--- src/rtl/sad_result_arbiter.sv ---
// Time-multiplexed min-SAD collector: grants one core per cycle in round-robin
// order and keeps the running minimum SAD with its global row/column.
module sad_result_arbiter #(
   parameter int NUM_CORES  = 8,
   parameter int SAD_W      = 32,
   parameter int IDX_W      = 8,
   parameter int ROW_STRIDE = 8
) (
   input  logic                       clk_i,
   input  logic                       rst_i,
   input  logic                       start_i,
   input  logic [NUM_CORES-1:0]       req_i,
   input  logic [NUM_CORES*SAD_W-1:0] sad_i,
   input  logic [NUM_CORES*IDX_W-1:0] row_i,
   input  logic [NUM_CORES*IDX_W-1:0] col_i,
   output logic [NUM_CORES-1:0]       ack_o,
   output logic [SAD_W-1:0]           min_sad_o,
   output logic [IDX_W-1:0]           min_row_o,
   output logic [IDX_W-1:0]           min_col_o,
   output logic [2:0]                 win_core_o,
   output logic                       busy_o,
   output logic                       done_o
);

   localparam int PTR_W = 3;

   typedef enum logic [1:0] {IDLE, COLLECT, DONE} state_e;

   state_e               state_q, state_d;
   logic [PTR_W-1:0]     ptr_q, ptr_d;
   logic [NUM_CORES-1:0] mask_q, mask_d;
   logic [NUM_CORES-1:0] ack_q, ack_d;
   logic [SAD_W-1:0]     min_sad_q, min_sad_d;
   logic [IDX_W-1:0]     min_row_q, min_row_d;
   logic [IDX_W-1:0]     min_col_q, min_col_d;
   logic [2:0]           win_q, win_d;

   logic [NUM_CORES-1:0] elig;
   logic                 gnt_vld;
   logic [PTR_W-1:0]     gnt_idx;
   logic [PTR_W-1:0]     scan;
   logic [SAD_W-1:0]     sad_sel;
   logic [IDX_W-1:0]     row_glb;
   logic [IDX_W-1:0]     col_sel;
   logic                 better;

   // Scan starts just past the last winner; i == NUM_CORES wraps back to ptr itself.
   always_comb begin
      elig    = req_i & ~mask_q;
      gnt_vld = 1'b0;
      gnt_idx = ptr_q;
      scan    = '0;
      for (int i = 1; i <= NUM_CORES; i++) begin
         scan = ptr_q + PTR_W'(i);
         if (!gnt_vld && elig[scan]) begin
            gnt_vld = 1'b1;
            gnt_idx = scan;
         end
      end
   end

   assign sad_sel = sad_i[gnt_idx*SAD_W +: SAD_W];
   assign col_sel = col_i[gnt_idx*IDX_W +: IDX_W];
   assign row_glb = row_i[gnt_idx*IDX_W +: IDX_W] + IDX_W'(int'(gnt_idx) * ROW_STRIDE);

   // Equal SADs resolve to the lower global row, then the lower column.
   assign better = (sad_sel < min_sad_q) ||
                   ((sad_sel == min_sad_q) &&
                    ((row_glb < min_row_q) ||
                     ((row_glb == min_row_q) && (col_sel < min_col_q))));

   always_comb begin
      state_d   = state_q;
      ptr_d     = ptr_q;
      mask_d    = mask_q;
      ack_d     = '0;
      min_sad_d = min_sad_q;
      min_row_d = min_row_q;
      min_col_d = min_col_q;
      win_d     = win_q;
      if (start_i) begin
         state_d   = COLLECT;
         ptr_d     = '1;
         mask_d    = '0;
         min_sad_d = '1;
         min_row_d = '0;
         min_col_d = '0;
         win_d     = '0;
      end else if (state_q == COLLECT && gnt_vld) begin
         ack_d[gnt_idx]  = 1'b1;
         mask_d[gnt_idx] = 1'b1;
         ptr_d           = gnt_idx;
         if (better) begin
            min_sad_d = sad_sel;
            min_row_d = row_glb;
            min_col_d = col_sel;
            win_d     = gnt_idx;
         end
         if (&mask_d) state_d = DONE;
      end
   end

   always_ff @(posedge clk_i or posedge rst_i) begin
      if (rst_i) begin
         state_q   <= IDLE;
         ptr_q     <= '1;
         mask_q    <= '0;
         ack_q     <= '0;
         min_sad_q <= '1;
         min_row_q <= '0;
         min_col_q <= '0;
         win_q     <= '0;
      end else begin
         state_q   <= state_d;
         ptr_q     <= ptr_d;
         mask_q    <= mask_d;
         ack_q     <= ack_d;
         min_sad_q <= min_sad_d;
         min_row_q <= min_row_d;
         min_col_q <= min_col_d;
         win_q     <= win_d;
      end
   end

   assign ack_o      = ack_q;
   assign min_sad_o  = min_sad_q;
   assign min_row_o  = min_row_q;
   assign min_col_o  = min_col_q;
   assign win_core_o = win_q;
   assign busy_o     = (state_q == COLLECT);
   assign done_o     = (state_q == DONE);

endmodule

--- config.mk ---
export PLATFORM = asap7
export DESIGN_NAME = sad_result_arbiter
export DESIGN_NICKNAME = d
export VERILOG_FILES = /design/src/rtl/sad_result_arbiter.sv
export SDC_FILE = /design/constraint.sdc
export NUM_CORES = 1
export LEC_CHECK = 0
export ABC_AREA = 1
export BUFFER_PORTS_ARGS = -buffer_cell BUFx4_ASAP7_75t_R
export CAP_MARGIN = 0
export CORE_MARGIN = 2.5
export CORE_UTILIZATION = 30
export CORNER = TC
export CTS_BUF_LIST = BUFx4_ASAP7_75t_R
export DETAILED_ROUTE_END_ITERATION = 6
export PLACE_DENSITY = 0.56
export SLEW_MARGIN = 30
export SYNTH_ARGS = -nofsm -noshare
export SYNTH_HDL_FRONTEND = slang
export SYNTH_SLANG_ARGS = --single-unit
--- constraint.sdc ---
# times in ps, capacitances in fF
create_clock -name clk_i -period 1170 [get_ports clk_i]
set_input_delay 117 -clock clk_i [delete_from_list [all_inputs] [get_ports clk_i]]
set_output_delay 117 -clock clk_i [all_outputs]
set_load 1 [all_outputs]
; ---- Word level (Yosys, flattened, before mapping)
; Cells that the tools add are included.
[word_totals]
register_bits = 72
in_bits = 395
out_inout_bits = 61
[classes]
n_addsub = 8
magnitude_cmp = 13
eq_ne = 4
shift = 3
mux = 55
bitwise = 3
reduce_logical = 26
[op_table]
columns = operator, count
row1 = variable part select 256 x 9 -> 32 bit, 1
row2 = variable part select 64 x 7 -> 8 bit, 2
row3 = two-way mux 32 bit, 3
row4 = two-way mux 8 bit, 10
row5 = two-way mux 3 bit, 13
row6 = "< comparator 3 x 4 -> 1 bit, second input constant", 9
row7 = == test 32 bit, 1
row8 = < comparator 32 bit, 1
row9 = binary-select mux 1 bit (select 3 bit), 8
row10 = two-way mux 1 bit, 17
row11 = < comparator 8 bit, 2
row12 = "adder 3 bit, second input constant", 4
row13 = logical AND 1 bit, 11
row14 = adder 8 x 6 -> 8 bit, 1
row15 = bitwise AND 8 bit, 1
row16 = == test 8 bit, 1
row17 = inverter 8 bit, 1
row18 = OR 8 bit, 1
row19 = AND reduction 8 bit, 1
row20 = zero test 1 bit, 7
row21 = "adder 3 x 2 -> 3 bit, second input constant", 2
row22 = two-way mux 2 bit, 3
row23 = nonzero test 2 bit, 3
row24 = AND reduction 2 bit, 2
row25 = other kinds (6), 7

; ---- Depth between registers and ports, before layout
; Gate-level depths: netlist of the first run.
[logic_depth]
ltp_word = 36
ltp_mapped = 37

; ---- Least setup slack after synthesis of the first run
; No wires, ideal clock.
[synth_timing]
kind = reg-to-reg
from = reg ptr_q[0]
to = reg win_q[0], in the netlist win_core_o[0]
setup_time_ps = 27.5
arrival_ps = 921.4
t_required_ps = 1142.5
slack_ps = 221.1
path_stages_with_launch = 34
path_buffers = 7
cell_sequence = DFFASRHQNx1 > BUFx6f > INVx3 > BUFx3 > AOI21x1 > OAI21x1 > AOI21x1 > NOR2x2 > NOR3x1 > NAND3x2 > NOR3x2 > NAND2x1 > BUFx3 > OAI21x1 > BUFx3 > BUFx3 > BUFx2 > AND3x1 > AO32x1 > OR4x1 > FAx1 > OAI21x1 > OAI21x1 > NOR2x1 > OAI21x1 > NAND2x1 > OAI21x1 > NOR2x1 > NAND2x1 > AOI21x1 > OAI21x1 > NAND2x2 > BUFx6f > OAI21x1
[synth_between]
elab_chain_len = 34
elab_cells_between_ends = 73
cone_classes = add/sub: 8 / order compare: 3 / eq/ne: 2 / shift: 3 / mux: 35 / reduce/logical: 22
[synth_rtl]
columns = element, line_no
row1 = from (decl), 30  ; logic [PTR_W-1:0] ptr_q, ptr_d;
row2 = from (signal assigned), 115  ; ptr_q <= ptr_d;
row3 = branches (longest 34 deep; another with adder 3 x 1 -> 3 bit), -
row4 = to (signal assigned), 121  ; win_q <= win_d;
row5 = to (decl), 36  ; logic [2:0] win_q, win_d;
; Several ways; the timed one is not identified. The select of a mux whose other input is x is not followed.
; A chain may end at the register's enable or synchronous reset.

; ---- Worst setup path after layout of the first run
[layout_timing]
from = reg ptr_q[0]
to = reg min_row_q[6], in the netlist min_row_o[6]
[layout_between]
elab_chain_len = 34
elab_cells_between_ends = 73
cone_classes = add/sub: 8 / order compare: 3 / eq/ne: 2 / shift: 3 / mux: 35 / reduce/logical: 22
[layout_rtl]
columns = element, line_no
row1 = branches (longest 34 deep; another with adder 3 x 1 -> 3 bit), -
row2 = to (signal assigned), 119  ; min_row_q <= min_row_d;
row3 = to (decl), 34  ; logic [IDX_W-1:0] min_row_q, min_row_d;
; Several ways; the timed one is not identified. The select of a mux whose other input is x is not followed.

==> results.yml, run 1 <==
status:
  status: "finished clean"
sta:
  hold_viol_final: 0
  rsz0062_at_grt: "false"
  slew_headroom: 0.302
  fin_skew_ps: 5.70
  worst_slack_ps: 57.9
  clock.fmax_mhz: 899
  setup_viol: 0
  worst_pin_slew_ps: 224
  finalCritPeriodShare: 0.950
  setup-tns-final_ps: 0
  final.min_clock_period_ps: 1112
  maxSlewViolCount: 0
global_routing:
  grt_util_all_layers: 0.0932
  grt_pass1_wl_um: 10500
  grt_max_degree: 84
  overflow: 0
  grt_pass1_vias: 16100
setup_path:
  crit_path_max_fanout: 63
  cp-start-kind: "flip-flop"
  cp.arrival_ps: 1161
  worstPathRequired_ps: 1219
  critPathKind: "flip-flop to flip-flop"
  cp-end-kind: "flip-flop"
drt:
  wl_per_cell_um: 2.99
  drt_first_pass_iters: 4
  finalWirelength_um: 7360
  drtIter0Drc: 293
  drc: 0
  drtAntennaViolNets: 0
  num_vias: 17500
  viasPerCell: 7.11
cells_and_area:
  layout.nets: 2622
  layout_commonest_cell: "BUFx4"
  layout_common_cells: "BUFx4 (465), NAND2x1 (412), AOI21x1 (299)"
  diodes: 0
  fillers: 3365
  area_growth_syn_to_layout_pct: 27.4
  final_layout_size_suffix_gt1_frac: 0.264
clock_tree:
  cts-resized-gates: 0
  htreeDepth: 3
  cts_buffer_depth: 2
  clk_pin_slew_worst_paths_ps: 30
  holdBufCountCts: 0
  clock_sinks: 72
  cts_setup_buffers: 0
  cts_tree: "built"
  insertion_delay_ps: 71
  cts_root_buffer: "BUFx4"
  numCtsBuffers: 9
floorplan:
  initial_core_util: 0.305
  chipHeight_um: 30.4
  chipWidth_um: 30.4
  core_area_sq_um: 637
  io_pins: 456
  rows: 93
  dieArea_sq_um: 927
synthesis:
  synth.distinct_cells: 39
  yosysWarnings: 1
  synthCells: 1771
  synth.avg_cell_area_sq_um: 0.110
  ys_async_sr_fraction: 1.00
  ys_seq_area_frac: 0.140
  synth-seq-cells: 72
  synthFlopType: "DFFASRHQNx1"
  netlist_area_sq_um: 194
place:
  place_congestion: 0.595
  post-dp-hpwl_um: 6100
  port_buffers: 455
  dpl_worst_slack_ps: 72.7
run:
  max_cap_viol_count: 0
worst_hold_path:
  hold_class: "flip-flop to flip-flop"
state kept, by name, summed over array words and instances, names as in the netlist:
signal,cells
min_col_o,8
min_sad_o,32
state_q,2
ptr_q,3
ack_o,8
win_core_o,3
min_row_o,8
mask_q,8
path summary, 6_finish.rpt:
kind / startpoint / to / slack [ps] / cells after the start
max reg2reg: ptr_q[0] / min_row_o[6] / 58 / 26
max: ptr_q[0] / min_row_o[6] / 58 / 26
max in group asynchronous: rst_i / min_sad_o[23] / 898 / 3
min: state_q[0] / state_q[0] / 62 / 1
min reg2reg: state_q[0] / state_q[0] / 62 / 1
min in group asynchronous: rst_i / min_col_o[4] / 79 / 2
final cells by class:
| type | instances | area [sq um] | area share |
|---|---|---|---|
| well taps | 233 | 6.79 | 0.0274 |
| tie cells | 72 | 3.15 | 0.0127 |
| inverters | 201 | 8.89 | 0.0359 |
| multi-input cells | 1382 | 148 | 0.600 |
| repair buffers | 488 | 51.4 | 0.208 |
| clock buffers | 10 | 1.02 | 0.00412 |
| flip-flops and latches | 72 | 27.3 | 0.110 |
| clock inverters | 6 | 0.539 | 0.00218 |
Yosys cell counts (all sizes together), types with 8 or more instances:
library cell / number / area share
NOR2: 123 / 0.057
AOI22: 9 / 0.0068
NOR3: 48 / 0.040
BUF: 115 / 0.050
AOI21: 299 / 0.18
OA21: 8 / 0.0042
NAND2: 414 / 0.19
XOR2: 17 / 0.014
DFFASRHQN: 72 / 0.14
AND3: 34 / 0.015
INV: 201 / 0.045
AO21: 65 / 0.029
AND2: 35 / 0.016
OAI21: 245 / 0.15
NAND3: 62 / 0.053
per-stage QoR:
step                instance area (sq um)   util  hold WS, ps  std cells
global route                          248  0.388         64.9       2464
CTS                                   247  0.388         62.0       2463
global placement                      244  0.384         61.9       2443
detailed placement                    246  0.385         62.6       2447
finish                                248  0.388         61.8       2464
floorplan                             197      -         59.7       1842
logic make-up (layout without fill, tap and decap cells):
| kind of cell | Yosys count | after routing | share of synthesized area |
|---|---|---|---|
| adder cells (fa/ha/maj) | 3 | 3 | 0.00240 |
| AND/OR/NAND/NOR | 728 | 728 | 0.375 |
| AO/OA/AOI/OAI | 631 | 631 | 0.371 |
| XOR/XNOR | 20 | 20 | 0.0165 |
| buffers and inverters | 316 | 705 | 0.0952 |
| flip-flops | 72 | 72 | 0.140 |
| other | 1 | 72 | 0.000225 |
critical path, cell delays in order (launching register included):
cell and delay, ps:
DFFASRHQNx1 82, BUFx3 61, XOR2x2 68, OAI21x1 22
AOI21x1 18, NOR2x2 30, NOR3x1 37, NAND3x2 31
NOR3x2 30, NAND2x1 29, INVx1 19, NOR2x1 71
BUFx10 60, NAND2x1 21, AOI21x1 17, OAI21x1 16
NAND2x1 45, INVx1 42, OAI21x1 37, AOI21x1 20
OAI21x1 28, NOR2x1 23, NAND2x1 17, AOI21x1 13
OAI21x1 83, NAND2x2 84, OAI21x1 27
per-layer routing:
metal,track usage,share of wire,wire [um],vias up
M7,0,0,0,-
M2,0.200,0.36,2680,9502
M3,0.155,0.40,2960,1153
M4,0.0664,0.16,1170,220
M5,0.0419,0.074,548,6
M1,-,-,-,6642
M6,0,0.00014,1,2
Power of run 1 is not shown: default switching activity piles up to over one toggle a cycle in this logic, so the estimate is an artifact.
==> run 2, diff against run 1 <==
- BUFFER_PORTS_ARGS: -buffer_cell BUFx4_ASAP7_75t_R -> not set
- DONT_BUFFER_PORTS: not set -> 1
- PLACE_DENSITY: 0.56 -> 0.49
==> run 2 against run 1 <==
Net effect: first-iteration DRC count down 25%; global-route usage fell by 0.70 points; cell count is 18% lower; non-clock buffer count is 453 lower.
==> results.yml, run 2 (synthesis gave the netlist of run 1 again) <==
sta:
  worst_pin_slew_ps: 220
  worst_slack_ps: 57.5
  maxSlewViolCount: 0
  rsz0062_at_grt: "false"
  setup_viol: 0
  clock.fmax_mhz: 899
  slew_headroom: 0.314
  fin_skew_ps: 7.49
  hold_viol_final: 0
  final.min_clock_period_ps: 1113
  finalCritPeriodShare: 0.951
  setup-tns-final_ps: 0
clock_tree:
  clock_sinks: 72
  holdBufCountCts: 0
  clk_pin_slew_worst_paths_ps: 32
  cts-resized-gates: 0
  cts_setup_buffers: 0
  cts_buffer_depth: 2
  cts_tree: "built"
  insertion_delay_ps: 73
  cts_root_buffer: "BUFx4"
  htreeDepth: 3
  numCtsBuffers: 9
cells_and_area:
  area_growth_syn_to_layout_pct: 3.62
  largest_reg_flops: 32
  layout_common_cells: "NAND2x1 (412), AOI21x1 (299), OAI21x1 (245)"
  layout.nets: 2169
  fin_area_sq_um: 201
  layout_commonest_cell: "NAND2x1"
  final_layout_size_suffix_gt1_frac: 0.0765
  diodes: 0
  fillers: 3126
global_routing:
  grt_pass1_wl_um: 9610
  overflow: 0
  grt_max_degree: 77
  grt_util_all_layers: 0.0862
  grt_pass1_vias: 14300
setup_path:
  critPathKind: "flip-flop to flip-flop"
  worstPathRequired_ps: 1223
  crit_path_max_fanout: 74
  cp.arrival_ps: 1165
  cp-start-kind: "flip-flop"
  cp-end-kind: "flip-flop"
floorplan:
  rows: 93
  chipWidth_um: 30.4
  dieArea_sq_um: 927
  core_area_sq_um: 637
  io_pins: 456
  chipHeight_um: 30.4
  initial_core_util: 0.305
drt:
  num_vias: 15500
  drc: 0
  drtAntennaViolNets: 0
  wl_per_cell_um: 3.40
  drtIter0Drc: 220
  viasPerCell: 7.72
  finalWirelength_um: 6830
  drt_first_pass_iters: 3
worst_hold_path:
  hold_class: "input port to async pin"
place:
  place_congestion: 0.581
  dpl_worst_slack_ps: 79.8
  port_buffers: 0
  placed_cell_area_sq_um: 198
  post-dp-hpwl_um: 5760
run:
  max_cap_viol_count: 0
status:
  status: "finished clean"
-- run 2: worst paths after layout --
check | start | to | slack, ps | cells after the start
setup / recovery | ptr_q[0] | min_sad_o[7] | 57 | 27
hold / removal | rst_i | min_sad_o[6] | 61 | 1
setup reg to reg | ptr_q[0] | min_sad_o[7] | 57 | 27
hold reg to reg | state_q[0] | state_q[0] | 62 | 1
max in group asynchronous | rst_i | ptr_q[2] | 953 | 2
min in group clk_i | state_q[0] | state_q[0] | 62 | 1
-- run 2: area by class of cell --
class / instances / area (sq um) / area share
clock buffers: 9 / 0.919 / 0.00456
clock inverters: 7 / 0.875 / 0.00435
inverters: 201 / 8.89 / 0.0442
multi-input cells: 1382 / 148 / 0.737
flip-flops and latches: 72 / 27.3 / 0.136
well taps: 233 / 6.79 / 0.0337
tie cells: 72 / 3.15 / 0.0156
repair buffers: 35 / 4.93 / 0.0245
-- run 2: metrics by stage --
| step | hold WS, ps | util | std cells |
|---|---|---|---|
| final | 61.3 | 0.316 | 2011 |
| after global routing | 54.1 | 0.316 | 2011 |
| after CTS | 59.7 | 0.314 | 2008 |
| after detailed placement | 63.4 | 0.311 | 1992 |
| after global placement | 62.0 | 0.311 | 1991 |
| after floorplan | 59.7 | - | 1842 |
-- run 2: per-layer routing --
layer / vias up / global-route usage / routed length, um
M2: 8509 / 0.177 / 2390
M5: 2 / 0.0453 / 586
M7: - / 0 / 0
M1: 5736 / - / -
M6: 0 / 0 / 0
M3: 1032 / 0.144 / 2760
M4: 243 / 0.0631 / 1100
-- run 2: worst max-delay path, cell delays in order, from the launching register on --
cell         delay, ps
DFFASRHQNx1        102
BUFx3               57
AOI21x1             31
OAI21x1             28
AOI21x1             21
NOR2x2              29
NOR3x1              37
NAND3x2             30
NOR3x2              30
NAND2x1             57
INVx1               28
NOR2x1              70
BUFx10              57
NAND2x1             23
AOI21x1             19
OAI21x1             15
NAND2x1             44
INVx1               41
OAI21x1             36
AOI21x1             19
OAI21x1             28
NOR2x1              23
NAND2x1             18
OAI21x1             14
AOI21x1             15
BUFx3               59
NOR3x1              36
NOR2x1              16
Power of run 2 is left out for the same reason.
==> run 3, diff against run 2 <==
- CORE_UTILIZATION: 30 -> 66
- CTS_BUF_LIST: BUFx4_ASAP7_75t_R -> BUFx8_ASAP7_75t_R
- PLACE_DENSITY: 0.49 -> 0.88
==> run 3 against run 2 <==
Net effect: flip-flop and latch count unchanged; design area down 1.7%; hold slack better by 0.42 ps; count of clock-buffer cells in the layout unchanged; non-clock buffer count down 4; largest cell class unchanged; via count up 1.2%; global-route usage up 5.0 points; critical path type unchanged; first-iteration DRC count up 43%; critical endpoint is now min_sad_o[22]; cell count down 5.6%; wire length down 16%.
==> results.yml, run 3 (synthesis gave the netlist of run 1 again) <==
run:
  max_cap_viol_count: 0
clock_tree:
  holdBufCountCts: 0
  numCtsBuffers: 9
  cts-resized-gates: 0
  cts_root_buffer: "BUFx8"
  cts_buffer_depth: 2
  cts_tree: "built"
  htreeDepth: 3
  cts_setup_buffers: 0
  insertion_delay_ps: 57
  clock_sinks: 72
  clk_pin_slew_worst_paths_ps: 17
cells_and_area:
  layout_commonest_cell: "NAND2x1"
  utilization: 0.690
  diodes: 0
  final_layout_size_suffix_gt1_frac: 0.0738
  final_cells: 1898
  layout.nets: 2165
  layout_common_cells: "NAND2x1 (412), AOI21x1 (299), OAI21x1 (245)"
  largest_reg_flops: 32
  area_growth_syn_to_layout_pct: 1.81
place:
  place_congestion: 0.629
  dp.cells: 1878
  port_buffers: 0
  post-dp-hpwl_um: 4820
setup_path:
  ff2ff_path_depth: 33
  cp-start-kind: "flip-flop"
  cp-end-kind: "flip-flop"
  crit_path_max_fanout: 29
  worstPathRequired_ps: 1206
  slowest_stage: "DFFASRHQNx1"
  critPathKind: "flip-flop to flip-flop"
  cp.arrival_ps: 1151
  cp_slowest_stage_delay_ps: 109
  crit_top_cell: "AOI21x1"
global_routing:
  grt_max_degree: 129
  grt_pass1_vias: 14400
  overflow: 0
  grt_pass1_wl_um: 8390
  grt_util_all_layers: 0.137
floorplan:
  core_area_sq_um: 287
  chipWidth_um: 22.2
  initial_core_util: 0.678
  rows: 62
  chipHeight_um: 22.2
  dieArea_sq_um: 491
  io_pins: 456
status:
  status: "finished clean"
sta:
  final.min_clock_period_ps: 1114
  clock.fmax_mhz: 897
  rsz0062_at_grt: "false"
  setup-tns-final_ps: 0
  finalCritPeriodShare: 0.953
  worst_pin_slew_ps: 227
  setup_viol: 0
  fin_skew_ps: 4.50
  slew_headroom: 0.290
  maxSlewViolCount: 0
  hold_viol_final: 0
drt:
  wl_per_cell_um: 3.02
  drc: 0
  drtAntennaViolNets: 0
  finalWirelength_um: 5740
  drtIter0Drc: 314
  viasPerCell: 8.28
  num_vias: 15700
  drt_first_pass_iters: 5
worst_hold_path:
  hold_depth: 1
  hold_class: "flip-flop to flip-flop"
-- run 3: changes by cell type in the layout (fill, tap and decap cells not counted), sizes merged --
cell	delta
BUF	-4
CKINVDC	-1
INV	+1
-- run 3: through the flow --
step	hold slack [ps]	area, sq um	setup slack [ps]
finish	61.7	198	55.6
global route	63.5	198	22.1
CTS	61.9	196	76.6
detailed placement	62.4	194	76.5
global placement	61.6	194	105
floorplan	59.7	197	221
-- run 3: final cells by class --
cell class,count,area (sq um)
tie cells,72,3.15
clock buffers,9,1.57
inverters,201,8.89
multi-input cells,1382,148
fillers,1475,88.7
clock inverters,7,0.583
repair buffers,31,4.23
flip-flops and latches,72,27.3
well taps,124,3.62
-- run 3: final timing paths --
| kind | startpoint | slack (ps) | endpoint |
|---|---|---|---|
| hold reg to reg | state_q[0] | 62 | state_q[0] |
| max in group asynchronous | rst_i | 949 | min_sad_o[25] |
| hold / removal | state_q[0] | 62 | state_q[0] |
| setup reg to reg | ptr_q[0] | 56 | min_sad_o[22] |
| setup / recovery | ptr_q[0] | 56 | min_sad_o[22] |
| min in group asynchronous | rst_i | 64 | min_col_o[2] |
-- run 3: metal layers --
| metal | global-route usage | vias up | routed length (um) |
|---|---|---|---|
| M1 | - | 5727 | - |
| M2 | 0.254 | 8225 | 1520 |
| M3 | 0.252 | 1448 | 2510 |
| M4 | 0.0998 | 308 | 1190 |
| M5 | 0.0707 | 0 | 517 |
| M6 | 0 | 0 | 0 |
| M7 | 0 | - | 0 |
-- run 3: critical path, delay by kind of cell (launching register included) --
kind | cells | cell delay (ps)
flops | 1 | 109
simple gates | 10 | 275
buf+inv | 8 | 322
fa+ha+maj | 1 | 46
compound gates | 14 | 308
Power of run 3 is left out for the same reason.
